## src/rtl/maple_tx_sequencer.sv

```systemverilog
// rtl/maple_tx_sequencer.sv - tick-paced Maple bus transmit sequencer
// Frames bytes as lead, start toggles, MSB-first bit pairs and end pattern.
module maple_tx_sequencer #(
  parameter int unsigned START_TOGGLES = 4
) (
  input  logic       clk,
  input  logic       rst,
  input  logic       tick,
  input  logic [7:0] tx_data,
  input  logic       tx_last,
  input  logic       tx_valid,
  output logic       tx_ready,
  output logic       out_p1,
  output logic       out_p5,
  output logic       oe,
  output logic       busy,
  output logic       done,
  output logic       underrun
);

  typedef enum logic [2:0] {S_IDLE, S_LEAD, S_SLOW, S_STOG, S_DATA, S_END} state_t;

  localparam logic [3:0] TOG_LAST = 4'(START_TOGGLES - 1);
  // End pattern per tick, bit i is the value driven on the i-th END tick.
  localparam logic [6:0] END_P1 = 7'b1000001;
  localparam logic [6:0] END_P5 = 7'b1101011;

  state_t     state_q, state_d;
  logic [3:0] cnt_q, cnt_d;
  logic [1:0] pair_q, pair_d;
  logic [1:0] phase_q, phase_d;
  logic [7:0] shift_q, shift_d;
  logic       last_q, last_d;
  logic       err_q, err_d;
  logic       p1_q, p1_d, p5_q, p5_d, oe_q, oe_d, busy_q, busy_d;
  logic       ready_q, ready_d, done_q, done_d, unr_q, unr_d;

  always_comb begin
    state_d = state_q;
    cnt_d   = cnt_q;
    pair_d  = pair_q;
    phase_d = phase_q;
    shift_d = shift_q;
    last_d  = last_q;
    err_d   = err_q;
    ready_d = 1'b0;
    done_d  = 1'b0;
    unr_d   = 1'b0;
    p1_d    = p1_q;
    p5_d    = p5_q;
    oe_d    = oe_q;
    busy_d  = busy_q;
    if (tick) begin
      case (state_q)
        S_IDLE: if (tx_valid) begin
          shift_d = tx_data;
          last_d  = tx_last;
          ready_d = 1'b1;
          state_d = S_LEAD;
        end
        S_LEAD: state_d = S_SLOW;
        S_SLOW: begin
          state_d = S_STOG;
          cnt_d   = 4'd0;
        end
        // p1 itself marks the half-pulse; cnt counts completed low/high pulses.
        S_STOG: if (p1_q) begin
          if (cnt_q == TOG_LAST) begin
            state_d = S_DATA;
            pair_d  = 2'd0;
            phase_d = 2'd0;
          end else begin
            cnt_d = cnt_q + 4'd1;
          end
        end
        S_DATA: begin
          phase_d = phase_q + 2'd1;
          if (phase_q == 2'd3) begin
            if (pair_q != 2'd3) begin
              pair_d  = pair_q + 2'd1;
              shift_d = {shift_q[5:0], 2'b00};
            end else if (last_q) begin
              state_d = S_END;
              cnt_d   = 4'd0;
            end else if (tx_valid) begin
              shift_d = tx_data;
              last_d  = tx_last;
              ready_d = 1'b1;
              pair_d  = 2'd0;
            end else begin
              err_d   = 1'b1;
              state_d = S_END;
              cnt_d   = 4'd0;
            end
          end
        end
        S_END: if (cnt_q == 4'd6) begin
          state_d = S_IDLE;
          done_d  = 1'b1;
          unr_d   = err_q;
          err_d   = 1'b0;
        end else begin
          cnt_d = cnt_q + 4'd1;
        end
        default: state_d = S_IDLE;
      endcase

      p1_d   = 1'b1;
      p5_d   = 1'b1;
      oe_d   = 1'b1;
      busy_d = 1'b1;
      case (state_d)
        S_IDLE: begin
          oe_d   = 1'b0;
          busy_d = 1'b0;
        end
        S_LEAD: p5_d = 1'b1;
        S_SLOW: p5_d = 1'b0;
        S_STOG: begin
          p5_d = 1'b0;
          p1_d = ~p1_q;
        end
        S_DATA: case (phase_d)
          2'd0: begin p1_d = 1'b1;       p5_d = shift_d[7]; end
          2'd1: begin p1_d = 1'b0;       p5_d = shift_d[7]; end
          2'd2: begin p1_d = shift_d[6]; p5_d = 1'b1;       end
          default: begin p1_d = shift_d[6]; p5_d = 1'b0;    end
        endcase
        S_END: begin
          p1_d = END_P1[cnt_d[2:0]];
          p5_d = END_P5[cnt_d[2:0]];
        end
        default: oe_d = 1'b0;
      endcase
    end
  end

  always_ff @(posedge clk or negedge rst) begin
    if (!rst) begin
      state_q <= S_IDLE;
      cnt_q   <= 4'd0;
      pair_q  <= 2'd0;
      phase_q <= 2'd0;
      shift_q <= 8'd0;
      last_q  <= 1'b0;
      err_q   <= 1'b0;
      p1_q    <= 1'b1;
      p5_q    <= 1'b1;
      oe_q    <= 1'b0;
      busy_q  <= 1'b0;
      ready_q <= 1'b0;
      done_q  <= 1'b0;
      unr_q   <= 1'b0;
    end else begin
      state_q <= state_d;
      cnt_q   <= cnt_d;
      pair_q  <= pair_d;
      phase_q <= phase_d;
      shift_q <= shift_d;
      last_q  <= last_d;
      err_q   <= err_d;
      p1_q    <= p1_d;
      p5_q    <= p5_d;
      oe_q    <= oe_d;
      busy_q  <= busy_d;
      ready_q <= ready_d;
      done_q  <= done_d;
      unr_q   <= unr_d;
    end
  end

  assign tx_ready = ready_q;
  assign out_p1   = p1_q;
  assign out_p5   = p5_q;
  assign oe       = oe_q;
  assign busy     = busy_q;
  assign done     = done_q;
  assign underrun = unr_q;

endmodule

```

## config.mk

```make
export PLATFORM = ihp-sg13g2
export DESIGN_NAME = maple_tx_sequencer
export DESIGN_NICKNAME = d
export VERILOG_FILES = /design/src/rtl/maple_tx_sequencer.sv
export SDC_FILE = /design/constraint.sdc
export NUM_CORES = 1
export LEC_CHECK = 0
export BUFFER_PORTS_ARGS = -buffer_cell sg13g2_buf_2
export CELL_PAD_IN_SITES_DETAIL_PLACEMENT = 0
export CELL_PAD_IN_SITES_GLOBAL_PLACEMENT = 1
export CORE_UTILIZATION = 42
export CTS_CLUSTER_DIAMETER = 100
export DETAILED_ROUTE_END_ITERATION = 10
export PLACE_DENSITY_LB_ADDON = 0.1
export SKIP_CTS_REPAIR_TIMING = 1
export SLEW_MARGIN = 20
export SYNTH_ARGS = -nofsm -noshare
export SYNTH_HDL_FRONTEND = slang
export SYNTH_SLANG_ARGS = --single-unit
```

## constraint.sdc

```tcl
create_clock -name clk -period 1.15 [get_ports clk]
set_input_delay 0.23 -clock clk [delete_from_list [all_inputs] [get_ports clk]]
set_output_delay 0.23 -clock clk [all_outputs]
set_load 0.005 [all_outputs]
```

==> results of run 1 <==
## cell usage after synthesis, drive strengths merged
| master | instances | share of area |
|---|---|---|
| buf | 9 | 0.044 |
| nand3 | 9 | 0.025 |
| or2 | 2 | 0.0055 |
| dfrbpq | 27 | 0.40 |
| nor2b | 7 | 0.021 |
| nand4 | 3 | 0.010 |
| nor2 | 16 | 0.037 |
| and2 | 6 | 0.017 |
| and4 | 1 | 0.0044 |
| nor3 | 7 | 0.022 |
| nand2 | 28 | 0.062 |
| and3 | 1 | 0.0039 |
| xnor2 | 2 | 0.0089 |
| a221oi | 4 | 0.018 |
| nand2b | 7 | 0.023 |
| nand3b | 5 | 0.019 |
| a21oi | 17 | 0.047 |
| nor4 | 3 | 0.013 |
| inv | 13 | 0.022 |
| or4 | 2 | 0.0089 |
| a22oi | 10 | 0.033 |
| mux2 | 6 | 0.033 |
| o21ai | 32 | 0.089 |
| a21o | 8 | 0.031 |
## per-layer routing
| metal | up-vias | share of wire | global-route usage |
|---|---|---|---|
| Metal3 | 85 | 0.40 | 0.105 |
| Metal5 | - | 0 | 0 |
| Metal4 | 0 | 0.054 | 0 |
| Metal2 | 938 | 0.54 | 0.186 |
| Metal1 | 1069 | - | - |
## cell type report
type                            count  area [sq um]  share of cell area
Clock buffer                        7          87.1              0.0199
Clock inverter                      1          5.44             0.00125
Inverter                           13          70.8              0.0162
Multi-Input combinational cell    176          1830               0.419
Sequential cell                    27          1330               0.305
Timing Repair Buffer              124          1040               0.238
## kinds of logic (layout without fill, tap and decap cells)
logic type | after synthesis | count (layout) | share of synthesized area
AND/OR/NAND/NOR | 97 | 97 | 0.271
flip-flops | 27 | 27 | 0.404
AO/OA/AOI/OAI | 71 | 71 | 0.218
multiplexers | 6 | 6 | 0.0333
XOR/XNOR | 2 | 2 | 0.00887
buffers and inverters | 22 | 145 | 0.0654
## registers in the layout, summed over array words and instances (netlist names)
name,cells
out_p5,1
tx_ready,1
pair_q,2
underrun,1
last_q,1
state_q,3
oe,1
out_p1,1
phase_q,2
shift_q,8
err_q,1
cnt_q,4
done,1
## metrics by stage
| stage | utilization | area [sq um] | std cells | hold slack [ns] |
|---|---|---|---|---|
| 2_1_floorplan | - | 3280 | 225 | 0.254 |
| 3_3_place_gp | 0.550 | 4020 | 330 | 0.267 |
| 3_5_place_dp | 0.550 | 4020 | 330 | 0.270 |
| 4_1_cts | 0.563 | 4110 | 338 | 0.192 |
| 5_1_grt | 0.598 | 4370 | 348 | 0.191 |
| 6_report | 0.598 | 4370 | 348 | 0.198 |
## power groups by stage
stage                     registers (mW)  logic [mW]  clock network [mW]
after floorplan                     1.72       0.814                   0
after global placement              1.71        1.25                   0
after detailed placement            1.72        1.27                   0
after CTS                           1.70        1.28               0.417
after global routing                1.73        1.59               0.450
final                               1.71        1.43               0.403
## worst paths after layout
path                       cells after the start                     end  slack [ns]
max                                            8      out_p1$_DFFE_PN1P_        -0.1
min                                            3      last_q$_DFFE_PN0P_        0.20
max reg2reg                                    8      out_p1$_DFFE_PN1P_        -0.1
min reg2reg                                    1      underrun$_DFF_PN0_        0.28
max in group asynchronous                      2          oe$_DFFE_PN0P_        0.58
min in group asynchronous                      1  shift_q[0]$_DFFE_PN0P_        0.27
## critical path, delay by kind of cell, from the launching register on
kind                   cells  cell delay [ns]
AO/OA/AOI/OAI              4             0.47
buffers and inverters      2             0.19
flip-flops                 1             0.22
AND/OR/NAND/NOR            2             0.25
==> impl_metrics.ini, run 1 <==
[run_status]
run_status = finished, violations left
violations = setup timing

[grt]
antenna_found_initial = 0
grtUsageTotal = 0.0703
grt_max_degree = 9
grt_pass1_vias = 2057
grt_pass1_wl_um = 12400
grt-ovfl-total = 0

[critical_path]
timing_worst_setup_path_type = flop to flop
crit_chain = buf_2, nand3b_1, buf_1, a21o_1, and2_2, a221oi_1, a221oi_1, a21o_1
crit_arrival_ns = 1.35
crit_start = state_q[2]$_DFFE_PN0P_
crit_slowest_cell = dfrbpq_2
rr_startpoint = state_q[2]$_DFFE_PN0P_
critPathRequiredTime_ns = 1.25
path_max_fanout = 5
max_stage_delay_ns = 0.22
worstSetupStartpointType = flop
endpoint_kind = flop

[timing]
slew_viol_final = 0
finalClockSkew_ns = 0.0131
rsz0062_at_grt = true
hold_violations = 0
timing.final.crit_period_ns = 1.25
worstMarginPinSlew_ns = 0.230
setup_viol = 12
slew_headroom = 0.908
fmax_ghz = 0.800
drv_fanout = 0
tns_ns = -0.581
period_share = 1.09
layout_setup_ws_ns = -0.0996

[pwr]
pwr-share-comb = 0.403
ir_worst_vdd_mv = 7.29
seq_power_share = 0.483
p_int_mw = 2.48
p_switching_mw = 1.06
p_total_mw = 3.54
p_per_area_mw_per_mm2 = 810
p_leak_nw = 202
p_sw_frac = 0.299
clkPwrFrac = 0.114

[die]
coreArea_sq_mm = 0.00730
ios = 20
die_area_sq_mm = 0.0152
num_rows = 22
die_w_um = 123
n_tap_cell = 0
fp.dieH_um = 123
initial_core_util = 0.448

[flow_run]
timing.max_cap.violations = 0

[synth]
yosys.cell_types.count = 32
synth_cells = 225
synth_nets = 238
synth_warnings = 1
ys_ff_latch = 27
syn_avg_cell_area_sq_um = 14.5
synth_seq_area_share = 0.404
synthesis.area_sq_mm = 0.00327

[clock_network]
clockBufferDepth = 2
numCtsBuffers = 5
clkTransAtPathRegs_ns = 0.06
cts_num_sinks = 27
htree_levels = 2
clock-root-buffer = buf_4
insertion_delay_ns = 0.20
cts_tree = done

[detailed_routing]
drc = 0
first_iter_violations = 192
drt-total-wl_um = 7890
vias_per_cell = 6.01
wire_per_inst_um = 22.7
antenna_left = 0
vias = 2092
wl_metal3_um = 3170
wl_metal4_um = 429
wl_metal2_um = 4280
firstDrtPassIters = 4

[place]
hpwl_um = 6150
place_congestion = 0.473
portBuffers = 19
dp_slack_ns = -0.0919

[layout]
drive_above_1_share = 0.244
nFillCells = 432
final_common_cell = buf_1
syn_to_final_growth_pct = 33.5
diodes = 0
fin_nets = 360
final_cell_mix = buf_1, buf_2, o21ai_1

[hold_path]
hold_class = input port to flop
hp-start = tx_last
Power figures use the tool's default switching activity.
==> inputs of run 2 (changes only) <==
--- a/config.mk
+++ b/config.mk
@@ -5,10 +5,11 @@
 export SDC_FILE = /design/constraint.sdc
 export NUM_CORES = 1
 export LEC_CHECK = 0
+export ABC_AREA = 1
 export BUFFER_PORTS_ARGS = -buffer_cell sg13g2_buf_2
 export CELL_PAD_IN_SITES_DETAIL_PLACEMENT = 0
 export CELL_PAD_IN_SITES_GLOBAL_PLACEMENT = 1
-export CORE_UTILIZATION = 42
+export CORE_UTILIZATION = 40
 export CTS_CLUSTER_DIAMETER = 100
 export DETAILED_ROUTE_END_ITERATION = 10
 export PLACE_DENSITY_LB_ADDON = 0.1
==> run 2 against run 1 <==
Compared with the run above: the flow still finishes with violations (setup timing); via count is 6.6% lower; critical path depth increased by 3; sequential share of layout area down 0.083 points; largest cell class unchanged; cell count is 10% higher; global-route usage fell by 0.96 points; clock power grew 2%; hold slack better by 0.012 ns.
==> impl_metrics.ini, run 2 <==
[synth]
synth_seq_area_share = 0.415
synth.area.top_cells = dfrbpq_1, nand2_1, nand3_1, nor2_1, inv_1
synth_flop_cell = dfrbpq_1
synth_nets = 265
synthesis.area_sq_mm = 0.00319
synth_cells = 252
yosys.area.top_type_share = 0.415
syn_avg_cell_area_sq_um = 12.7
ys_top_cells_by_count = nand2_1, inv_1, nand3_1, nor2_1, dfrbpq_1
synth_top_area_cell = dfrbpq_1
synth_warnings = 1
synth.most_common_cell = nand2_1
ys_ff_latch = 27
yosys.cell_types.count = 26

[layout]
fin_nets = 395
top_regs = shift_q: 8 flops, cnt_q: 4 flops, state_q: 3 flops
seqCellArea_sq_mm = 0.00133
fin_cells = 383
final_cell_mix = buf_1, nand2_1, buf_2
drive_above_1_share = 0.238
syn_to_final_growth_pct = 37.0
final_common_cell = buf_1
diodes = 0
multi_input_area_sq_mm = 0.00173
largest_register = shift_q
nFillCells = 485
largest_register_ffs = 8
design_area_sq_mm = 0.00437

[pwr]
pwr-share-comb = 0.477
p_int_mw = 2.92
p_per_area_mw_per_mm2 = 1010
clkPwrFrac = 0.093
p_leak_nw = 224
seq_power_share = 0.430
p_sw_frac = 0.342
ir_worst_vdd_mv = 9.46
p_switching_mw = 1.52

[grt]
grt_max_degree = 9
grt_pass1_vias = 1956
grtUsageTotal = 0.0607
antenna_found_initial = 0
grt_pass1_wl_um = 10700
grt-ovfl-total = 0

[hold_path]
hold_depth = 3
min_to = shift_q[1]$_DFFE_PN0P_
hold_class = input port to flop
hp-start = tx_data[1]

[die]
ios = 20
die_w_um = 124
n_tap_cell = 0
num_rows = 23
fp.dieH_um = 124
initial_core_util = 0.413
coreArea_sq_mm = 0.00772
die_area_sq_mm = 0.0155

[detailed_routing]
vias = 1954
antenna_left = 0
wire_per_inst_um = 18.5
first_iter_violations = 54
vias_per_cell = 5.10
drt-total-wl_um = 7080
firstDrtPassIters = 4
drc = 0

[timing]
layout_setup_ws_ns = -0.112
drv_fanout = 0
timing.final.crit_period_ns = 1.26
slew_viol_final = 0
finalClockSkew_ns = 0.00921
worst_hold_slack_ns = 0.210
rsz0062_at_grt = true
hold_violations = 0
period_share = 1.10
slew_headroom = 0.892
setup_viol = 14
fmax_ghz = 0.793
worstMarginPinSlew_ns = 0.270

[clock_network]
cts_tree = done
numCtsBuffers = 5
clockBufferDepth = 2
cts_num_sinks = 27
clkTransAtPathRegs_ns = 0.06
htree_levels = 2
clock-root-buffer = buf_4
insertion_delay_ns = 0.20

[place]
portBuffers = 19
place_inst = 357
place_congestion = 0.467
dp_slack_ns = -0.180
dpl_cell_area_sq_mm = 0.00398
hpwl_um = 5360

[critical_path]
r2r_slack_ns = -0.11
rr_startpoint = state_q[1]$_DFFE_PN0P_
r2r_end = shift_q[5]$_DFFE_PN0P_
endpoint_kind = flop
critPathRequiredTime_ns = 1.22
reg2reg_depth = 11
path_max_fanout = 7
worstSetupStartpointType = flop
crit_arrival_ns = 1.34
timing_worst_setup_path_type = flop to flop

[run_status]
run_status = finished, violations left
violations = setup timing

[flow_run]
timing.max_cap.violations = 0
## run 2: cell count changes after synthesis, sizes merged, moves of 4 or more
cell   change
a21o       -8
o21ai     -15
a22oi      -7
nor2      +19
nand2     +32
and2       -4
nand3     +19
inv       +22
buf        -5
mux2       -6
## run 2: logic make-up (layout without fill, tap and decap cells)
group	after synthesis	count (layout)	share of synthesized area
AND/OR/NAND/NOR	148	148	0.391
flip-flops	27	27	0.415
AO/OA/AOI/OAI	36	36	0.106
buffers and inverters	39	170	0.0796
XOR/XNOR	2	2	0.00910
## run 2: worst max path at each step
stage	start	end	slack [ns]	cells after the start
after CTS	state_q[1]$_DFFE_PN0P_	out_p5$_DFFE_PN1P_	-0.19	12
final	state_q[1]$_DFFE_PN0P_	shift_q[5]$_DFFE_PN0P_	-0.11	11
after global routing	state_q[2]$_DFFE_PN0P_	out_p1$_DFFE_PN1P_	-0.22	12
after detailed placement	state_q[1]$_DFFE_PN0P_	out_p5$_DFFE_PN1P_	-0.18	12
after global placement	state_q[1]$_DFFE_PN0P_	out_p5$_DFFE_PN1P_	-0.18	12
after floorplan	state_q[2]$_DFFE_PN0P_	out_p1$_DFFE_PN1P_	0.03	12
## run 2: area by class of cell
class,count,area share
Multi-Input combinational cell,186,0.395
Sequential cell,27,0.304
Inverter,35,0.0519
Clock buffer,7,0.0199
Clock inverter,1,0.00125
Timing Repair Buffer,127,0.227
## run 2: metrics by stage
step / utilization / TNS [ns] / total power [mW]
2_1_floorplan: - / 0 / 2.94
3_3_place_gp: 0.516 / -1.23 / 3.68
3_5_place_dp: 0.516 / -1.31 / 3.69
4_1_cts: 0.528 / -1.68 / 4.11
5_1_grt: 0.566 / -2.54 / 4.75
6_report: 0.566 / -1.01 / 4.44
## run 2: power by group through the flow
stage / Clock [mW] / Sequential, mW / Combinational (mW)
after CTS: 0.426 / 1.89 / 1.79
after detailed placement: 0 / 1.91 / 1.78
final: 0.413 / 1.91 / 2.12
after global placement: 0 / 1.91 / 1.77
after global routing: 0.457 / 1.94 / 2.35
after floorplan: 0 / 1.90 / 1.04
## run 2: routing by layer
metal,vias to the layer above,routed length (um),GRT usage,share of wire
Metal1,1103,-,-,-
Metal2,836,3890,0.145,0.55
Metal3,15,3110,0.102,0.44
Metal4,0,84,0,0.012
Metal5,-,0,0,0
## run 2: worst max-delay path, stage by stage, from the launching register on
cell      delay, ns
dfrbpq_2       0.21
buf_2          0.08
nor2_2         0.08
buf_1          0.09
buf_1          0.09
o21ai_1        0.07
nor2_2         0.07
inv_1          0.06
nor2_2         0.16
inv_4          0.07
nand3b_1       0.05
nand3_1        0.10
==> inputs of run 3 (changes only) <==
--- a/config.mk
+++ b/config.mk
@@ -12,6 +12,7 @@
 export CORE_UTILIZATION = 40
 export CTS_CLUSTER_DIAMETER = 100
 export DETAILED_ROUTE_END_ITERATION = 10
+export MAX_ROUTING_LAYER = Metal4
 export PLACE_DENSITY_LB_ADDON = 0.1
 export SKIP_CTS_REPAIR_TIMING = 1
 export SLEW_MARGIN = 20
==> run 3 against run 2 <==
Compared with the run above: highest routed layer unchanged; the run still ends with setup timing unresolved; clock-buffer cell count did not move; hold slack improved by 0.0032 ns; clock power fell by 1%.
==> impl_metrics.ini, run 3 (synthesis gave the netlist of run 2 again) <==
[layout]
drive_above_1_share = 0.238
top_regs = shift_q: 8 flops, cnt_q: 4 flops, state_q: 3 flops
largest_register = shift_q
syn_to_final_growth_pct = 37.0
nFillCells = 488
multi_input_area_sq_mm = 0.00173
seqCellArea_sq_mm = 0.00133
fin_nets = 395
largest_register_ffs = 8
final_cell_mix = buf_1, nand2_1, buf_2
final_common_cell = buf_1
final_util = 0.566
diodes = 0
fin_cells = 383

[clock_network]
cts_tree = done
clockBufferDepth = 2
insertion_delay_ns = 0.20
numCtsBuffers = 5
htree_levels = 2
clkTransAtPathRegs_ns = 0.06
clock-root-buffer = buf_4
cts_num_sinks = 27

[timing]
finalClockSkew_ns = 0.00881
slew_headroom = 0.893
timing.final.crit_period_ns = 1.27
rsz0062_at_grt = true
period_share = 1.11
hold_violations = 0
layout_setup_ws_ns = -0.121
fmax_ghz = 0.787
slew_viol_final = 0
tns_ns = -0.994
setup_viol = 14
drv_fanout = 0
worstMarginPinSlew_ns = 0.270

[grt]
grt_pass1_vias = 1958
grt_max_degree = 9
grt-ovfl-total = 0
antenna_found_initial = 0
grt_pass1_wl_um = 10700
grtUsageTotal = 0.0843

[detailed_routing]
wire_per_inst_um = 18.5
antenna_left = 0
vias = 1952
vias_per_cell = 5.10
drt-total-wl_um = 7070
drc = 0
firstDrtPassIters = 4
first_iter_violations = 55

[flow_run]
timing.max_cap.violations = 0

[place]
hpwl_um = 5360
place_inst = 357
portBuffers = 19
dp_slack_ns = -0.180
place_congestion = 0.574

[critical_path]
crit_arrival_ns = 1.36
crit_chain = inv_8, nor3_2, nand2_2, buf_1, nand3_1, nand2_1, nor3_2, nor2_1, nor2b_1, nand2_1, nand2_1
cp_top_family = simple AND/OR/NAND/NOR gates
max_stage_delay_ns = 0.25
worstSetupStartpointType = flop
crit_slowest_cell = dfrbpq_2
r2r_slack_ns = -0.12
cp_common_cell = nand2_1
critPathRequiredTime_ns = 1.24
timing_worst_setup_path_type = flop to flop
path_max_fanout = 5
path_buf_inv = 2
endpoint_kind = flop

[die]
die_w_um = 124
n_tap_cell = 0
fp.dieH_um = 124
die_area_sq_mm = 0.0155
num_rows = 23
coreArea_sq_mm = 0.00772
ios = 20
initial_core_util = 0.413

[hold_path]
hold_class = input port to flop

[pwr]
ir_worst_vdd_mv = 9.47
p_int_mw = 2.92
p_sw_frac = 0.341
pwr-share-comb = 0.478
p_per_area_mw_per_mm2 = 1010
p_leak_nw = 223
p_switching_mw = 1.51
p_total_mw = 4.43
clkPwrFrac = 0.092
seq_power_share = 0.430

[run_status]
violations = setup timing
run_status = finished, violations left
-- run 3: cell counts in the layout (fill, tap and decap cells not counted) --
Identical to the previous run, type by type.
-- run 3: path summary, 6_finish.rpt --
check / startpoint / end / depth (start not counted)
worst max-delay path: state_q[2]$_DFFE_PN0P_ / out_p1$_DFFE_PN1P_ / 11
worst min-delay path: tx_data[1] / shift_q[1]$_DFFE_PN0P_ / 3
worst max register to register: state_q[2]$_DFFE_PN0P_ / out_p1$_DFFE_PN1P_ / 11
worst min register to register: err_q$_DFFE_PN0P_ / underrun$_DFF_PN0_ / 2
max in group asynchronous: rst / shift_q[7]$_DFFE_PN0P_ / 2
min in group asynchronous: rst / cnt_q[0]$_DFFE_PN0P_ / 1
-- run 3: cell type report --
| type | instances | area share |
|---|---|---|
| inverters | 35 | 0.0519 |
| clock buffers | 7 | 0.0199 |
| multi-input cells | 186 | 0.395 |
| repair buffers | 127 | 0.227 |
| clock inverters | 1 | 0.00125 |
| flip-flops and latches | 27 | 0.304 |
-- run 3: worst reg2reg max path, stage delays in order (launching register included) --
cell and delay (ns):
dfrbpq_2 0.25, inv_8 0.03, nor3_2 0.14, nand2_2 0.14
buf_1 0.10, nand3_1 0.04, nand2_1 0.11, nor3_2 0.13
nor2_1 0.07, nor2b_1 0.08, nand2_1 0.06, nand2_1 0.03
-- run 3: routing by layer --
metal	wire, um	track usage	part of all wire	vias to the layer above
Metal3	3090	0.102	0.44	19
Metal2	3880	0.145	0.55	830
Metal1	-	-	-	1103
Metal4	105	0	0.015	0
Metal5	0	-	0	-
-- run 3: metrics by stage --
stage / cell area (sq um) / hold WS (ns)
2_1_floorplan: 3190 / 0.255
3_3_place_gp: 3980 / 0.265
3_5_place_dp: 3980 / 0.267
4_1_cts: 4080 / 0.200
5_1_grt: 4370 / 0.196
6_report: 4370 / 0.213
-- run 3: power groups by stage --
stage | Sequential [mW] | Clock (mW) | Combinational (mW)
global placement | 1.91 | 0 | 1.77
floorplan | 1.90 | 0 | 1.04
CTS | 1.89 | 0.426 | 1.79
detailed placement | 1.91 | 0 | 1.78
global route | 1.94 | 0.456 | 2.36
finish | 1.91 | 0.408 | 2.12
